===== config.mk =====
export PLATFORM = ihp-sg13g2
export DESIGN_NAME = encrypt_stream
export DESIGN_NICKNAME = d
export VERILOG_FILES = /design/src/rtl/encrypt_stream.sv
export SDC_FILE = /design/constraint.sdc
export NUM_CORES = 1
export LEC_CHECK = 0
export BUFFER_PORTS_ARGS = -buffer_cell sg13g2_buf_2
export CAP_MARGIN = 40
export CORE_MARGIN = 22
export CORE_UTILIZATION = 41
export DETAILED_ROUTE_END_ITERATION = 6
export PLACE_DENSITY_LB_ADDON = 0.12
export SYNTH_ARGS = -nofsm -noshare
export SYNTH_HDL_FRONTEND = slang
export SYNTH_SLANG_ARGS = --single-unit

===== constraint.sdc =====
create_clock -name clk -period 3.5 [get_ports clk]
set_clock_uncertainty 0.15 [all_clocks]
set_input_delay 0.7 -clock clk [delete_from_list [all_inputs] [get_ports clk]]
set_output_delay 0.7 -clock clk [all_outputs]
set_load 0.02 [all_outputs]

===== src/rtl/encrypt_stream.sv =====
// LWE (Regev-style) encryptor: sums the public-key rows picked by r, adds the
// scaled plaintext to the last column, and streams out the n+1 ciphertext entries.
module encrypt_stream #(
  parameter int PLAINTEXT_MODULUS  = 64,
  parameter int PLAINTEXT_WIDTH    = 6,
  parameter int CIPHERTEXT_MODULUS = 1024,
  parameter int CIPHERTEXT_WIDTH   = 10,
  parameter int DIMENSION          = 10,
  parameter int BIG_N              = 30
) (
  input  logic                        clk,
  input  logic                        rst_n,
  input  logic                        start,
  input  logic [PLAINTEXT_WIDTH-1:0]  plaintext,
  input  logic [BIG_N-1:0]            rand_bits,
  input  logic [CIPHERTEXT_WIDTH-1:0] pk_entry,
  input  logic                        pk_valid,
  output logic                        pk_ready,
  output logic [CIPHERTEXT_WIDTH-1:0] ct_data,
  output logic                        ct_valid,
  input  logic                        ct_ready,
  output logic                        ct_last,
  output logic                        busy,
  output logic                        done
);
  localparam int CW    = CIPHERTEXT_WIDTH;
  localparam int ROW_W = (BIG_N > 1) ? $clog2(BIG_N) : 1;
  localparam int COL_W = $clog2(DIMENSION + 1);
  localparam logic [ROW_W-1:0] ROW_LAST = ROW_W'(BIG_N - 1);
  localparam logic [COL_W-1:0] COL_LAST = COL_W'(DIMENSION);
  localparam logic [CW-1:0]    DELTA    = CW'(CIPHERTEXT_MODULUS / PLAINTEXT_MODULUS);
  localparam logic [CW-1:0]    Q_MASK   = CW'(CIPHERTEXT_MODULUS - 1);

  localparam logic [1:0] ST_IDLE = 2'd0;
  localparam logic [1:0] ST_LOAD = 2'd1;
  localparam logic [1:0] ST_EMIT = 2'd2;

  logic [1:0]                 r_state;
  logic [PLAINTEXT_WIDTH-1:0] r_plaintext;
  logic [BIG_N-1:0]           r_rand;
  logic [CW-1:0]              r_acc [0:DIMENSION];
  logic [ROW_W-1:0]           r_row;
  logic [COL_W-1:0]           r_col;
  logic [COL_W-1:0]           r_idx;
  logic [CW-1:0]              r_ct_data;
  logic                       r_ct_valid;
  logic                       r_ct_last;
  logic                       r_done;

  logic [CW-1:0]    w_encoded;
  logic [CW-1:0]    w_sum;
  logic [COL_W-1:0] w_idx_next;
  logic             w_col_last;
  logic             w_row_last;

  assign w_encoded  = CW'(r_plaintext) * DELTA;
  assign w_sum      = (r_acc[r_col] + pk_entry) & Q_MASK;
  assign w_idx_next = r_idx + COL_W'(1);
  assign w_col_last = (r_col == COL_LAST);
  assign w_row_last = (r_row == ROW_LAST);

  assign pk_ready = (r_state == ST_LOAD);
  assign busy     = (r_state != ST_IDLE);
  assign ct_data  = r_ct_data;
  assign ct_valid = r_ct_valid;
  assign ct_last  = r_ct_last;
  assign done     = r_done;

  always_ff @(posedge clk) begin
    if (!rst_n) begin
      r_state     <= ST_IDLE;
      r_plaintext <= '0;
      r_rand      <= '0;
      r_row       <= '0;
      r_col       <= '0;
      r_idx       <= '0;
      r_ct_data   <= '0;
      r_ct_valid  <= 1'b0;
      r_ct_last   <= 1'b0;
      r_done      <= 1'b0;
      for (int k = 0; k <= DIMENSION; k++) r_acc[k] <= '0;
    end else begin
      r_done <= 1'b0;
      case (r_state)
        ST_IDLE: begin
          if (start) begin
            r_plaintext <= plaintext;
            r_rand      <= rand_bits;
            r_row       <= '0;
            r_col       <= '0;
            r_state     <= ST_LOAD;
            for (int k = 0; k <= DIMENSION; k++) r_acc[k] <= '0;
          end
        end
        ST_LOAD: begin
          // The encoded message seeds the c2 column while the counters sit at
          // (0,0); column DIMENSION is not touched again until row 0 reaches it.
          if (r_row == '0 && r_col == '0) r_acc[DIMENSION] <= w_encoded;
          if (pk_valid) begin
            if (r_rand[r_row]) r_acc[r_col] <= w_sum;
            if (w_col_last) begin
              r_col <= '0;
              if (w_row_last) begin
                r_state    <= ST_EMIT;
                r_idx      <= '0;
                r_ct_valid <= 1'b1;
                r_ct_data  <= r_acc[0];
                r_ct_last  <= (DIMENSION == 0);
              end else begin
                r_row <= r_row + ROW_W'(1);
              end
            end else begin
              r_col <= r_col + COL_W'(1);
            end
          end
        end
        ST_EMIT: begin
          if (ct_ready) begin
            if (r_ct_last) begin
              r_state    <= ST_IDLE;
              r_ct_valid <= 1'b0;
              r_ct_last  <= 1'b0;
              r_idx      <= '0;
              r_done     <= 1'b1;
            end else begin
              r_idx     <= w_idx_next;
              r_ct_data <= r_acc[w_idx_next];
              r_ct_last <= (w_idx_next == COL_LAST);
            end
          end
        end
        default: r_state <= ST_IDLE;
      endcase
    end
  end
endmodule


===== ihp-sg13g2_excerpts/config.mk =====
# Some lines of ihp-sg13g2/config.mk
# A value set with ?= is a default, which the design's own settings replace.
export DONT_USE_CELLS += \
sg13g2_lgcp_1 \
sg13g2_sighold \
sg13g2_slgcp_1 \
sg13g2_dfrbp_2
export IO_PLACER_V ?= Metal2
export IO_PLACER_H ?= Metal3
export MIN_ROUTING_LAYER    ?= Metal2
export MAX_ROUTING_LAYER    ?= Metal5

===== ihp-sg13g2_excerpts/tech.lef =====
# Some lines of ihp-sg13g2/lef/sg13g2_tech.lef
LAYER Metal2
  TYPE ROUTING ;
  DIRECTION VERTICAL ;
  PITCH 0.48 ;
  WIDTH 0.20 ;
END Metal2
LAYER Metal3
  TYPE ROUTING ;
  DIRECTION HORIZONTAL ;
  PITCH 0.42 ;
  WIDTH 0.20 ;
END Metal3
LAYER Metal4
  TYPE ROUTING ;
  DIRECTION VERTICAL ;
  PITCH 0.48 ;
  WIDTH 0.20 ;
END Metal4
LAYER Metal5
  TYPE ROUTING ;
  DIRECTION HORIZONTAL ;
  PITCH 0.42 ;
  WIDTH 0.20 ;
END Metal5
# Some lines of ihp-sg13g2/lef/sg13g2_stdcell.lef
SITE CoreSite
  CLASS CORE ;
  SIZE 0.48 BY 3.78 ;
END CoreSite

===== ihp-sg13g2_excerpts/setRC.tcl =====
# Some lines of ihp-sg13g2/setRC.tcl
# Resistance in kohm and capacitance in pF, per um of wire. Final timing uses extracted values instead.
set_layer_rc -layer Metal2 -resistance 2.53519E-03 -capacitance 1.69121E-04
set_layer_rc -layer Metal3 -resistance 1.54329E-03 -capacitance 1.82832E-04
set_layer_rc -layer Metal4 -resistance 6.31424E-04 -capacitance 1.66454E-04
set_layer_rc -layer Metal5 -resistance 6.84051E-04 -capacitance 8.57431E-05
set_wire_rc -signal -resistance 2.07259E-03 -capacitance 1.73072E-04
set_wire_rc -clock -resistance 2.48603E-03 -capacitance 1.44812E-04

===== ihp-sg13g2_excerpts/cells.lib =====
/* Parts of the Liberty data used for synthesis and timing (excerpt, values as in the source).
   Cells: for some kinds of gate, the type with the most total area after synthesis of run 1. It
   also covers part of the worst setup path after synthesis of run 1. Delay tables are given for
   some arcs of that path, cut to the rows and columns near its slews and loads. Of an arc's
   conditions, only those that set its delay on the path are kept. Everything else is left out. */
/* ihp-sg13g2/lib/sg13g2_stdcell_typ_1p20V_25C.lib */
library (sg13g2_stdcell_typ_1p20V_25C) {
  delay_model : table_lookup;
  capacitive_load_unit (1,pf);
  leakage_power_unit : "1pW";
  time_unit : "1ns";
  voltage_unit : "1V";
  input_threshold_pct_fall : 50;
  input_threshold_pct_rise : 50;
  nom_temperature : 25;
  nom_voltage : 1.2;
  output_threshold_pct_fall : 50;
  output_threshold_pct_rise : 50;
  slew_lower_threshold_pct_fall : 20;
  slew_lower_threshold_pct_rise : 20;
  slew_upper_threshold_pct_fall : 80;
  slew_upper_threshold_pct_rise : 80;
  operating_conditions (sg13g2_stdcell_typ_1p20V_25C) {
    process : 1;
    temperature : 25;
    voltage : 1.2;
  }
  lu_table_template (TIMING_DELAY_7x7ds1) {
    variable_1 : input_net_transition;
    variable_2 : total_output_net_capacitance;
  }
  cell (sg13g2_a21oi_1) {
    area : 9.072;
    cell_leakage_power : 114.477;
    pin (Y) {
      direction : "output";
      function : "!((A1*A2)+B1)";
      max_capacitance : 0.3;
    }
    pin (A1) {
      direction : "input";
      capacitance : 0.00301392;
    }
    pin (A2) {
      direction : "input";
      capacitance : 0.00304949;
    }
    pin (B1) {
      direction : "input";
      capacitance : 0.00287829;
    }
  }
  cell (sg13g2_a221oi_1) {
    area : 14.5152;
    pin (Y) {
      direction : "output";
      function : "!((A1*A2)+(B1*B2)+C1)";
      max_capacitance : 0.3;
      timing () {
        related_pin : "A2";
        timing_sense : negative_unate;
        timing_type : combinational;
        when : "(A1 * B1 * !B2 * !C1)";
        cell_rise (TIMING_DELAY_7x7ds1) {
          index_1 ("0.0186, 0.0966");
          index_2 ("0.001, 0.0234");
          values ( \
            "0.118621, 0.318279", \
            "0.148888, 0.349803" \
          );
        }
      }
    }
    pin (A1) {
      direction : "input";
      capacitance : 0.00296655;
    }
    pin (A2) {
      direction : "input";
      capacitance : 0.00300247;
    }
    pin (B1) {
      direction : "input";
      capacitance : 0.00292453;
    }
    pin (B2) {
      direction : "input";
      capacitance : 0.00302059;
    }
    pin (C1) {
      direction : "input";
      capacitance : 0.0028559;
    }
  }
  cell (sg13g2_dfrbpq_1) {
    area : 48.9888;
    cell_leakage_power : 510.516;
    pin (Q) {
      direction : "output";
      function : "IQ";
      max_capacitance : 0.3;
    }
    pin (CLK) {
      direction : "input";
      capacitance : 0.00276968;
    }
    pin (D) {
      direction : "input";
      capacitance : 0.00141962;
    }
    pin (RESET_B) {
      direction : "input";
      capacitance : 0.00508666;
    }
    ff (IQ,IQN) {
      clear : "RESET_B'";
      clocked_on : "CLK";
      next_state : "D";
    }
  }
  cell (sg13g2_mux4_1) {
    area : 38.1024;
    cell_leakage_power : 464.975;
    pin (X) {
      direction : "output";
      function : "(A0*(!S0*!S1))+(A1*(S0*!S1))+(A2*(!S0*S1))+(A3*(S0*S1))";
      max_capacitance : 0.3;
    }
    pin (A0) {
      direction : "input";
      capacitance : 0.0027824;
    }
    pin (A1) {
      direction : "input";
      capacitance : 0.00275974;
    }
    pin (A2) {
      direction : "input";
      capacitance : 0.00278105;
    }
    pin (A3) {
      direction : "input";
      capacitance : 0.00284281;
    }
    pin (S0) {
      direction : "input";
      capacitance : 0.00824878;
    }
    pin (S1) {
      direction : "input";
      capacitance : 0.00501805;
    }
  }
  cell (sg13g2_nand2_1) {
    area : 7.2576;
    cell_leakage_power : 81.2456;
    pin (Y) {
      direction : "output";
      function : "!(A*B)";
      max_capacitance : 0.3;
    }
    pin (A) {
      direction : "input";
      capacitance : 0.00288593;
    }
    pin (B) {
      direction : "input";
      capacitance : 0.00297812;
    }
  }
  cell (sg13g2_nand4_1) {
    area : 10.8864;
    pin (Y) {
      direction : "output";
      function : "!(A*B*C*D)";
      max_capacitance : 0.3;
      timing () {
        related_pin : "B";
        timing_sense : negative_unate;
        timing_type : combinational;
        cell_fall (TIMING_DELAY_7x7ds1) {
          index_1 ("0.0186, 0.0966");
          index_2 ("0.001, 0.0234");
          values ( \
            "0.0712232, 0.249198", \
            "0.0971045, 0.281225" \
          );
        }
      }
    }
    pin (A) {
      direction : "input";
      capacitance : 0.00287103;
    }
    pin (B) {
      direction : "input";
      capacitance : 0.00301034;
    }
    pin (C) {
      direction : "input";
      capacitance : 0.00302907;
    }
    pin (D) {
      direction : "input";
      capacitance : 0.00299934;
    }
  }
  cell (sg13g2_nor4_1) {
    area : 10.8864;
    pin (Y) {
      direction : "output";
      function : "!(A+B+C+D)";
      max_capacitance : 0.3;
      timing () {
        related_pin : "C";
        timing_sense : negative_unate;
        timing_type : combinational;
        cell_rise (TIMING_DELAY_7x7ds1) {
          index_1 ("0.0186, 0.0966");
          index_2 ("0.001, 0.0234, 0.039");
          values ( \
            "0.0976314, 0.364548, 0.54786", \
            "0.121566, 0.390387, 0.574334" \
          );
        }
      }
    }
    pin (A) {
      direction : "input";
      capacitance : 0.00298675;
    }
    pin (B) {
      direction : "input";
      capacitance : 0.003003;
    }
    pin (C) {
      direction : "input";
      capacitance : 0.00297233;
    }
    pin (D) {
      direction : "input";
      capacitance : 0.00283259;
    }
  }
  cell (sg13g2_o21ai_1) {
    area : 9.072;
    cell_leakage_power : 126.64;
    pin (Y) {
      direction : "output";
      function : "!((A1+A2)*B1)";
      max_capacitance : 0.3;
    }
    pin (A1) {
      direction : "input";
      capacitance : 0.00337155;
    }
    pin (A2) {
      direction : "input";
      capacitance : 0.0033406;
    }
    pin (B1) {
      direction : "input";
      capacitance : 0.00320963;
    }
  }
  cell (sg13g2_or3_1) {
    area : 12.7008;
    pin (X) {
      direction : "output";
      function : "(A+B+C)";
      max_capacitance : 0.3;
      timing () {
        related_pin : "A";
        timing_sense : positive_unate;
        timing_type : combinational;
        cell_rise (TIMING_DELAY_7x7ds1) {
          index_1 ("0.0186, 0.0966, 0.174");
          index_2 ("0.001, 0.0234");
          values ( \
            "0.0645564, 0.132197", \
            "0.105442, 0.173477", \
            "0.133239, 0.202366" \
          );
        }
      }
    }
    pin (A) {
      direction : "input";
      capacitance : 0.00259423;
    }
    pin (B) {
      direction : "input";
      capacitance : 0.00252763;
    }
    pin (C) {
      direction : "input";
      capacitance : 0.00240308;
    }
  }
}

# Word-level counts from Yosys, hierarchy flattened

Memory sizes are Yosys's and may differ from the RTL's. A register that Yosys moved wholly into a read port is not among the register bits.
Index checks and enable logic that the tools add are counted.

Register bits: 64
Bits in latches: 0
Bits in writable memories: 110
Bits in read-only memories: 0
Input port bits: 51
Output and inout bits: 15
Logic and storage cells: 131
Memories kept: 1

Memories:

| memory | words | bits a word | rd ports | clocked after memory_dff | write ports | RTL line | source |
|---|---|---|---|---|---|---|---|
| r_acc  | 11    | 10          | 3        | 1                        | 11          | 41       | `logic [CW-1:0] r_acc [0:DIMENSION];` |

Add/sub/neg operators: 4
$mul: 0
Divide/modulo/power cells: 0
Magnitude comparators: 1
Equal/unequal tests: 13
Shifts and indexed selects: 0
Multiplexer cells: 74
Bitwise gates (word level): 12
Reductions and logical operators: 16

Operator list:

| operator            | count |
|---|---|
| $mux 10             | 18 |
| $mux 4              | 11 |
| $mux 1              | 27 |
| $mux 5              | 4 |
| $pmux 10 s2         | 1 |
| $reduce_and 6->1    | 3 |
| $pmux 4 s2          | 2 |
| $mux 2              | 6 |
| $ne 2x2->1 const B  | 6 |
| $or 1x1->1          | 12 |
| $add 10x10->10      | 1 |
| $pmux 5 s2          | 1 |
| $reduce_and 5->1    | 2 |
| $reduce_or 10->1    | 1 |
| $add 4x1->4 const B | 2 |
| $eq 4x4->1 const B  | 2 |
| $lt 5x6->1 const B  | 1 |
| $pmux 2 s3          | 1 |
| $reduce_and 3->1    | 2 |
| $reduce_bool 2->1   | 3 |
| $add 5x1->5 const B | 1 |
| $bmux 1 s5          | 1 |
| $eq 5x5->1 const B  | 1 |
| $logic_not 5->1     | 1 |
| other kinds (8)     | 10 |

# Logic depth before layout (Yosys ltp)

Gate-level depths: netlist of run 1.

Word-level depth: 9
Depth in mapped cells: 16
Gate-level depth less buffers: 10

# Worst setup path after synthesis of run 1

OpenSTA, ideal clock, no wires.

Kind: input to register
From: input pk_entry[0]
To: memory r_acc[10][9] (netlist name)
Library setup time: 0.122 ns
Data arrival time: 2.007 ns
Required time: 3.228 ns
Setup slack: 1.221 ns
Cell stages on the path: 12
Buffers on the path: 3
Cell sequence: nor2b_1 nand2_1 a221oi_1 or3_1 buf_4 a21oi_1 nor4_1 a21o_1 buf_2 buf_2 nand4_1 nand4_1

RTL lines:

| item            | RTL line | source |
|---|---|---|
| start, declared | 16       | `input logic [CIPHERTEXT_WIDTH-1:0] pk_entry,` |
| end, declared   | 41       |  |

# The excerpt's cells in the synthesized netlist of run 1

Cells by type:

| cell             | count | total area (um^2) |
|---|---|---|
| dfrbpq_1         | 228   | 11169.4 |
| mux4_1           | 94    | 3581.6 |
| nand2_1          | 178   | 1291.9 |
| o21ai_1          | 106   | 961.6 |
| a21oi_1          | 92    | 834.6 |
| nand4_1          | 46    | 500.8 |
| a221oi_1         | 8     | 116.1 |
| nor4_1           | 6     | 65.3 |
| or3_1            | 2     | 25.4 |
| other types (24) | 607   | 6387.6 |
| all cells        | 1367  | 24934.4 |

# Cell delays on the worst setup path before layout of run 1

OpenSTA, ideal clock, no wires.

Kind: input to register
Arrival at the input port: 0.7000 ns

Arc by arc:

| cell     | arc      | transitions  | input slew (ns) | fanout | load capacitance (pF) | cell delay (ns) | arrival at the output (ns) |
|---|---|---|---|---|---|---|---|
| nor2b_1  | B_N to Y | rise to rise | 0.0000          | 2      | 0.0062                | 0.0942          | 0.7942 |
| nand2_1  | B to Y   | rise to fall | 0.0749          | 2      | 0.0058                | 0.0748          | 0.8690 |
| a221oi_1 | A2 to Y  | fall to rise | 0.0516          | 1      | 0.0026                | 0.1458          | 1.0148 |
| or3_1    | A to X   | rise to rise | 0.1028          | 1      | 0.0039                | 0.1164          | 1.1311 |
| buf_4    | A to X   | rise to rise | 0.0305          | 6      | 0.0266                | 0.0981          | 1.2293 |
| a21oi_1  | B1 to Y  | rise to fall | 0.0438          | 3      | 0.0091                | 0.0509          | 1.2802 |
| nor4_1   | C to Y   | fall to rise | 0.0725          | 2      | 0.0090                | 0.2102          | 1.4904 |
| a21o_1   | A2 to X  | rise to rise | 0.2138          | 1      | 0.0027                | 0.1569          | 1.6474 |
| buf_2    | A to X   | rise to rise | 0.0308          | 5      | 0.0143                | 0.0823          | 1.7296 |
| buf_2    | A to X   | rise to rise | 0.0412          | 10     | 0.0311                | 0.1132          | 1.8428 |
| nand4_1  | B to Y   | rise to fall | 0.0740          | 1      | 0.0029                | 0.1052          | 1.9481 |
| nand4_1  | C to Y   | fall to rise | 0.0794          | 1      | 0.0014                | 0.0592          | 2.0072 |

Data arrival time: 2.0072 ns
Required time: 3.2279 ns
Setup slack: 1.2207 ns

==> results of run 1 <==
[path summary, 6_finish.rpt]
path,from,end,slack (ns)
setup / recovery,flip-flop,r_acc[9][9],0.37
hold / removal,r_rand[21],r_rand[21],0.14
setup reg to reg,flip-flop,r_acc[9][9],0.37
hold reg to reg,r_rand[21],r_rand[21],0.14
[metal layers]
metal | vias up | wire, µm | global-route usage
Metal1 | 5617 | - | -
Metal2 | 5116 | 29800 | 0.213
Metal3 | 190 | 25500 | 0.142
Metal4 | 2 | 1150 | 0.000357
Metal5 | - | 10 | 0
[power groups by stage]
stage          Sequential [mW]  Clock, mW  Combinational [mW]
2_1_floorplan             3.66          0               0.355
3_3_place_gp              3.67          0               0.485
3_5_place_dp              3.67          0               0.486
4_1_cts                   3.64       2.36               0.487
5_1_grt                   3.65       2.46               0.538
6_report                  3.64       2.34               0.487
[layout by cell type (no fill, tap or decap)]
cell / n
nor2_2: 2
buf_2: 82
xnor2_1: 17
mux4_1: 94
nor2b_1: 27
nor3_1: 26
or3_1: 2
and2_1: 63
mux2_1: 86
inv_1: 27
o21ai_1: 106
and4_1: 4
nor2_1: 60
nand3_1: 60
a221oi_1: 8
nand3b_1: 15
and3_1: 13
buf_1: 152
xor2_1: 8
nand4_1: 46
buf_16: 32
tiehi: 228
a21oi_2: 4
buf_8: 9
a21oi_1: 92
inv_4: 1
or2_1: 3
nor4_1: 6
nand2_1: 178
nand2b_1: 9
a22oi_1: 23
dfrbpq_1: 228
a21o_1: 3
[cells by family (layout without fill, tap and decap cells)]
kind of cell / count (synthesis) / after routing / synth area share
AO/OA/AOI/OAI: 236 / 236 / 0.0906
XOR/XNOR: 25 / 25 / 0.0146
buffers and inverters: 183 / 303 / 0.0616
flip-flops: 228 / 228 / 0.448
multiplexers: 180 / 180 / 0.206
other: 1 / 228 / 0.000291
AND/OR/NAND/NOR: 514 / 514 / 0.179
[tightest hold or removal path, delay by kind of cell, from the launching register on]
| kind | cells | cell delay (ns) |
|---|---|---|
| AOI/OAI and AO/OA | 1 | 0.05 |
| DFF | 1 | 0.17 |
| and+or+nand+nor | 1 | 0.03 |
[through the flow]
stage | setup WS [ns] | utilization | hold WS [ns]
3_5_place_dp | 0.444 | 0.447 | 0.141
3_3_place_gp | 0.494 | 0.447 | 0.137
5_1_grt | 0.189 | 0.475 | 0.160
4_1_cts | 0.427 | 0.475 | 0.148
2_1_floorplan | 1.22 | - | 0.127
6_report | 0.368 | 0.475 | 0.145
[final cells by class]
cell class / count / area share
multi-input combinational: 955 / 0.426
sequential: 228 / 0.389
timing repair buffer: 234 / 0.0643
clock buffer: 41 / 0.0579
tie: 228 / 0.0576
inverter: 27 / 0.00512
clock inverter: 1 / 0.000379
[state kept, by name (all words and copies together) (netlist names), 2 cells and up, named ones only]
| signal | count |
|---|---|
| r_row | 5 |
| r_col | 4 |
| ct_data | 10 |
| r_plaintext | 6 |
| r_state | 2 |
| r_idx | 4 |
| r_acc | 160 |
| r_rand | 30 |
==> metrics, run 1 <==
fin crit share 0.895; Int Pwr 5.33 mW; CTS Hold Bufs 0; Area contributors post-synth dfrbpq_1, mux4_1, mux2_1; hpwl dp 42,900 µm; pins over their fanout limit 0; clock root buffer buf_8; vias in the first global route 11,100; critical path arrival 3.15 ns; post_cts resized 0; Iter 0 DRT Violations 587; DR WL/cell 33.0 µm; CTS Buf Count 38; Overflow after GRT 0; R2R depth 13; Psw 1.15 mW; relative slew slack 0.735; starting density of the core 0.412; Sw Share 0.177; DRT Wirelength 56,500 µm; synth unique cells 33; Die W 291 µm; number of DRC violations after detailed routing 0; Clock power frac 0.362; Largest delay share family, worst path simple AND/OR/NAND/NOR gates; Ys Warns 1; Placement Rows 65; largest net degree at the start of global routing 9; hold depth 2; Logic pwr share 0.075; Overall Global Routing Usage 0.0871; pwr dens 225 nW/µm²; Crit Path Max Fanout 8; placed cells 1,672; nets 1,763; n_taps 0; core area 60,500 µm²; TNS Setup 0 ns; register share of total power 0.563; crit path buf inv count 3; Synth Cell Area 24,900 µm²; area leader, netlist dfrbpq_1; design area 28,700 µm²; Final ANT Viol Nets 0; multi-input logic area 12,200 µm²; Fmax 0.319 GHz; port buffer count 65; Worst Tran Pin Value 0.666 ns; Worst VDD drop 5380 µV; WP depth 13; post-CTS setup buffers 0; highest-delay cell along the critical path nand4_1; most frequent CP cell nand4_1; CTS max path bufs 3; CP endpoint kind flip-flop; CTS tree built; syn avg cell area 18.2 µm²; clock transition at the registers of the reported paths 0.03 ns; layout cell share with drive strength beyond 1 0.0758; unrepaired setup endpoints after global routing false; ANT cells 0; top-count cell post-synth dfrbpq_1; area delta synth->final 15.2%; clk sink count 228; placed cell areas 27,000 µm²; Max-Cap Viols 0; Critical Path Source Type flip-flop; Final setup viols 0; Tightest Hold Check Type reg -> reg; Worst EP required 3.52 ns; leakage 2120 nW; fin crit period 3.13 ns; Seq cells post-synth 228; die area 84,500 µm²; H-tree depth 3; register area share after synthesis 0.448; critical path, cell by cell buf_2, mux2_1, mux4_1, a221oi_1, nor3_1, or3_1, nand4_1, nand4_1, a21oi_2, buf_1, buf_1, o21ai_1, nand4_1; FILL cells 3,529; initial antenna violation count 0; Cells after Synth 1,367; Commonest cells post-synth dfrbpq_1, nand2_1, o21ai_1; CP peak stage delay 0.52 ns; Tot Pwr 6.47 mW; # IOs 66; Pins Over Slew Limit 0; dominant synthesized flop cell dfrbpq_1; Via Count 10,900; router iterations before antenna repair 5; final weighted congestion in routability-driven placement 0.500; fin cells 1,714; Vert. Die Dim 291 µm; status finished, final reports clean; Vias/cell 6.37; Synth top area share 0.448; Clock Latency Late Sink 0.30 ns; crit path kind reg -> reg; Register Area 11,200 µm²; first-pass GRT wire length 83,800 µm; Final Hold Vio Count 0
Power figures use the tool's default switching activity.
==> run 2: changes to the inputs <==
--- a/config.mk
+++ b/config.mk
@@ -10,6 +10,7 @@
 export CORE_MARGIN = 22
 export CORE_UTILIZATION = 41
 export DETAILED_ROUTE_END_ITERATION = 6
+export MAX_ROUTING_LAYER = Metal4
 export PLACE_DENSITY_LB_ADDON = 0.12
 export SYNTH_ARGS = -nofsm -noshare
 export SYNTH_HDL_FRONTEND = slang
==> run 2 against run 1 <==
Against the previous run: combinational power about the same; clock power about the same; cell count unchanged; core utilization unchanged; design area unchanged; clock-buffer cell count unchanged; global-route usage up 3.3 points; largest power group unchanged; flip-flop and latch count unchanged; die area unchanged; sequential power about the same.
==> metrics, run 2 (synthesized netlist as in run 1, its figures left out) <==
WL Metal3 25,600 µm; CTS Hold Bufs 0; Worst Tran Pin Value 0.664 ns; router iterations before antenna repair 4; flop-to-flop setup slack 0.40 ns; critical path, cell by cell buf_2, mux2_1, mux4_1, a221oi_1, nor3_1, or3_1, nand4_1, nand4_1, and2_1, xor2_1, buf_1, mux2_1; Placement Rows 65; Fin Hold WS 0.145 ns; DRT Wirelength 56,500 µm; initial antenna violation count 0; hpwl dp 42,900 µm; Max-Cap Viols 0; max reg flops 160; critical path arrival 3.12 ns; placed cell areas 27,000 µm²; Fmax 0.323 GHz; Vert. Die Dim 291 µm; design area 28,700 µm²; unrepaired setup endpoints after global routing false; Vias/cell 6.38; CP endpoint kind flip-flop; Pins Over Slew Limit 0; fin crit share 0.886; die area 84,500 µm²; CTS Buf Count 38; DR WL/cell 33.0 µm; status finished, final reports clean; nets 1,763; layout cell share with drive strength beyond 1 0.0758; Biggest register r_acc; reg-to-reg endpoint r_acc[0][6]; Tot Pwr 6.47 mW; Final ANT Viol Nets 0; placed cells 1,672; crit path kind reg -> reg; fin util 0.475; clock root buffer buf_8; Worst VDD drop 5340 µV; Largest delay share family, worst path simple AND/OR/NAND/NOR gates; Hold Startpoint r_rand[7]; Final Hold Vio Count 0; hold endpoint r_rand[7]; clock transition at the registers of the reported paths 0.03 ns; core area 60,500 µm²; highest-delay cell along the critical path nand4_1; final weighted congestion in routability-driven placement 0.617; relative slew slack 0.735; leakage 2120 nW; H-tree depth 3; Overall Global Routing Usage 0.120; CTS max path bufs 3; Die W 291 µm; R2R depth 12; starting density of the core 0.412; ANT cells 0; Register Area 11,200 µm²; area delta synth->final 15.2%; # IOs 66; Worst EP required 3.52 ns; Tightest Hold Check Type reg -> reg; wire length on Metal2 29,500 µm; Via Count 10,900; crit path buf inv count 2; post-CTS setup buffers 0; most frequent cells in the layout dfrbpq_1, tiehi, nand2_1, buf_1, o21ai_1; Clock Latency Late Sink 0.30 ns; number of DRC violations after detailed routing 0; port buffer count 65; Overflow after GRT 0; fin crit period 3.10 ns; Metal4 Wirelength 1490 µm; Final setup viols 0; pins over their fanout limit 0; pre-CTS WS 0.444 ns; slack of the critical path 0.400 ns; Iter 0 DRT Violations 536; clk sink count 228; post_cts resized 0; fin cells 1,714; multi-input logic area 12,200 µm²; hold depth 2; largest net degree at the start of global routing 9; pwr dens 225 nW/µm²; CTS tree built; CP peak stage delay 0.50 ns; FILL cells 3,529; Crit Path Max Fanout 8; n_taps 0; TNS Setup 0 ns; vias in the first global route 11,200; first-pass GRT wire length 84,000 µm; Critical Path Source Type flip-flop
==> run 2: cell counts in the layout (fill, tap and decap cells not counted) <==
No cell type changed its count.
==> run 2: where the power goes <==
group          total, mW  internal, mW  switching (mW)
Sequential          3.64          3.61          0.0314
Clock               2.34          1.52           0.819
Combinational      0.488         0.198           0.290
Total               6.47          5.33            1.14
==> run 2: final cells by class <==
type / instances / area share
Tie cell: 228 / 0.0576
Clock buffer: 41 / 0.0579
Clock inverter: 1 / 0.000379
Multi-Input combinational cell: 955 / 0.426
Sequential cell: 228 / 0.389
Timing Repair Buffer: 234 / 0.0643
Inverter: 27 / 0.00512
==> run 2: worst max-delay path by stage <==
stage                            from            to  slack, ns  cells after the start
after detailed placement    flip-flop   r_acc[3][6]       0.44                     12
after floorplan           pk_entry[0]  r_acc[10][9]       1.22                     12
after global routing        flip-flop   r_acc[9][9]       0.19                     13
after global placement      flip-flop   r_acc[7][6]       0.49                     12
after CTS                   flip-flop   r_acc[9][9]       0.43                     13
final                       flip-flop   r_acc[0][6]       0.40                     12
==> run 2: metal layers <==
metal   track usage  vias to the layer above  part of all wire
Metal3        0.142                      212              0.45
Metal2        0.212                     5109              0.52
Metal5            -                        -                 0
Metal1            -                     5617                 -
Metal4      0.00107                        0             0.026
==> run 2: worst register-to-register path: cells and delay by family (launching register included) <==
kind | cells | stage delay (ns)
XOR/XNOR | 1 | 0.17
AND/OR/NAND/NOR | 5 | 1.15
multiplexers | 3 | 0.56
buffers and inverters | 2 | 0.43
flip-flops | 1 | 0.27
AO/OA/AOI/OAI | 1 | 0.24
==> run 3: changes to the inputs <==
--- a/config.mk
+++ b/config.mk
@@ -5,10 +5,10 @@
 export SDC_FILE = /design/constraint.sdc
 export NUM_CORES = 1
 export LEC_CHECK = 0
-export BUFFER_PORTS_ARGS = -buffer_cell sg13g2_buf_2
+export BUFFER_PORTS_ARGS = -buffer_cell sg13g2_buf_4
 export CAP_MARGIN = 40
 export CORE_MARGIN = 22
-export CORE_UTILIZATION = 41
+export CORE_UTILIZATION = 48
 export DETAILED_ROUTE_END_ITERATION = 6
 export MAX_ROUTING_LAYER = Metal4
 export PLACE_DENSITY_LB_ADDON = 0.12
==> run 3 against run 2 <==
Against the previous run: non-clock buffer count stayed put; register-to-register slack got worse by 0.04 ns; critical path type unchanged; global-route usage grew 1.1 points; highest routed layer unchanged.
==> metrics, run 3 (synthesized netlist as in run 1, its figures left out) <==
critical path arrival 3.15 ns; Final ANT Viol Nets 0; DR WL/cell 31.4 µm; Psw 1.13 mW; fin crit share 0.898; Crit Path Max Fanout 8; area delta synth->final 16.6%; post-CTS setup buffers 0; Overflow after GRT 0; DRT Wirelength 53,800 µm; nets 1,763; Max-Cap Viols 0; Placement Rows 60; CTS tree built; max reg flops 160; CTS Buf Count 38; ANT cells 0; unrepaired setup endpoints after global routing false; fin crit period 3.14 ns; Worst EP required 3.51 ns; Pins Over Slew Limit 0; n_taps 0; register share of total power 0.563; multi-input logic area 12,200 µm²; largest net degree at the start of global routing 9; pwr dens 223 nW/µm²; Vert. Die Dim 272 µm; Iter 0 DRT Violations 495; Critical Path Source Type flip-flop; pins over their fanout limit 0; Clock power frac 0.360; starting density of the core 0.483; clock transition at the registers of the reported paths 0.03 ns; CTS max path bufs 3; crit path kind reg -> reg; Clock Latency Late Sink 0.30 ns; router iterations before antenna repair 4; TNS Setup 0 ns; Biggest register r_acc; port buffer count 65; final weighted congestion in routability-driven placement 0.621; Register Area 11,200 µm²; number of DRC violations after detailed routing 0; leakage 1560 nW; layout cell share with drive strength beyond 1 0.0735; clk sink count 228; clock root buffer buf_8; first-pass GRT wire length 81,100 µm; Int Pwr 5.35 mW; Sw Share 0.175; FILL cells 2,754; Worst VDD drop 5100 µV; hpwl dp 41,400 µm; Vias/cell 6.31; post_cts resized 0; initial antenna violation count 0; core area 51,600 µm²; status finished, final reports clean; Fin Hold WS 0.147 ns; Final Hold Vio Count 0; H-tree depth 3; Logic pwr share 0.078; CTS Hold Bufs 0; Fmax 0.318 GHz; Final setup viols 0; CP endpoint kind flip-flop; Overall Global Routing Usage 0.132; Via Count 10,800; relative slew slack 0.725; Die W 272 µm; most frequent cells in the layout dfrbpq_1, tiehi, nand2_1, buf_1, o21ai_1; vias in the first global route 11,100; die area 73,900 µm²; Worst Tran Pin Value 0.690 ns; # IOs 66; Tightest Hold Check Type reg -> reg
## run 3: final cells by class
class / count / share of cell area
Clock buffer: 41 / 0.0572
Clock inverter: 1 / 0.000375
Inverter: 27 / 0.00506
Multi-Input combinational cell: 955 / 0.421
Sequential cell: 228 / 0.384
Tie cell: 228 / 0.0569
Timing Repair Buffer: 234 / 0.0755
## run 3: metal layers
layer	global-route usage	routed length, µm	up-vias
Metal3	0.148	23300	230
Metal4	0.00212	1520	0
Metal2	0.240	29000	4977
Metal5	-	0	-
Metal1	-	-	5604
## run 3: power by group through the flow
stage | sequential, mW | clock, mW | combinational [mW]
floorplan | 3.66 | 0 | 0.355
global route | 3.65 | 2.44 | 0.551
global placement | 3.67 | 0 | 0.495
finish | 3.64 | 2.33 | 0.502
detailed placement | 3.67 | 0 | 0.498
CTS | 3.65 | 2.35 | 0.500
## run 3: per-stage QoR
stage                util  cells  worst slack [ns]  total power, mW  instance area, µm²
finish              0.563   1714             0.358             6.48               29100
floorplan               -   1594              1.22             4.02               26600
global route        0.563   1714             0.134             6.64               29100
global placement    0.531   1672             0.471             4.17               27400
CTS                 0.563   1714             0.369             6.49               29100
detailed placement  0.531   1672             0.390             4.17               27400
## run 3: worst max-delay path, cell delays in order, from the launching register on
cell      delay (ns)
dfrbpq_1        0.36
buf_1           0.30
mux4_1          0.32
a221oi_1        0.22
nor3_1          0.10
or3_1           0.26
nand4_1         0.09
nand4_1         0.43
a21o_1          0.30
buf_2           0.16
buf_1           0.15
nand4_1         0.07
nand3_1         0.09
## run 3: worst paths after layout
kind | cells past startpoint | from | slack [ns] | endpoint
hold / removal | 2 | r_rand[18] | 0.15 | r_rand[18]
hold reg to reg | 2 | r_rand[18] | 0.15 | r_rand[18]
setup reg to reg | 12 | flip-flop | 0.36 | r_acc[5][8]
setup / recovery | 12 | flip-flop | 0.36 | r_acc[5][8]
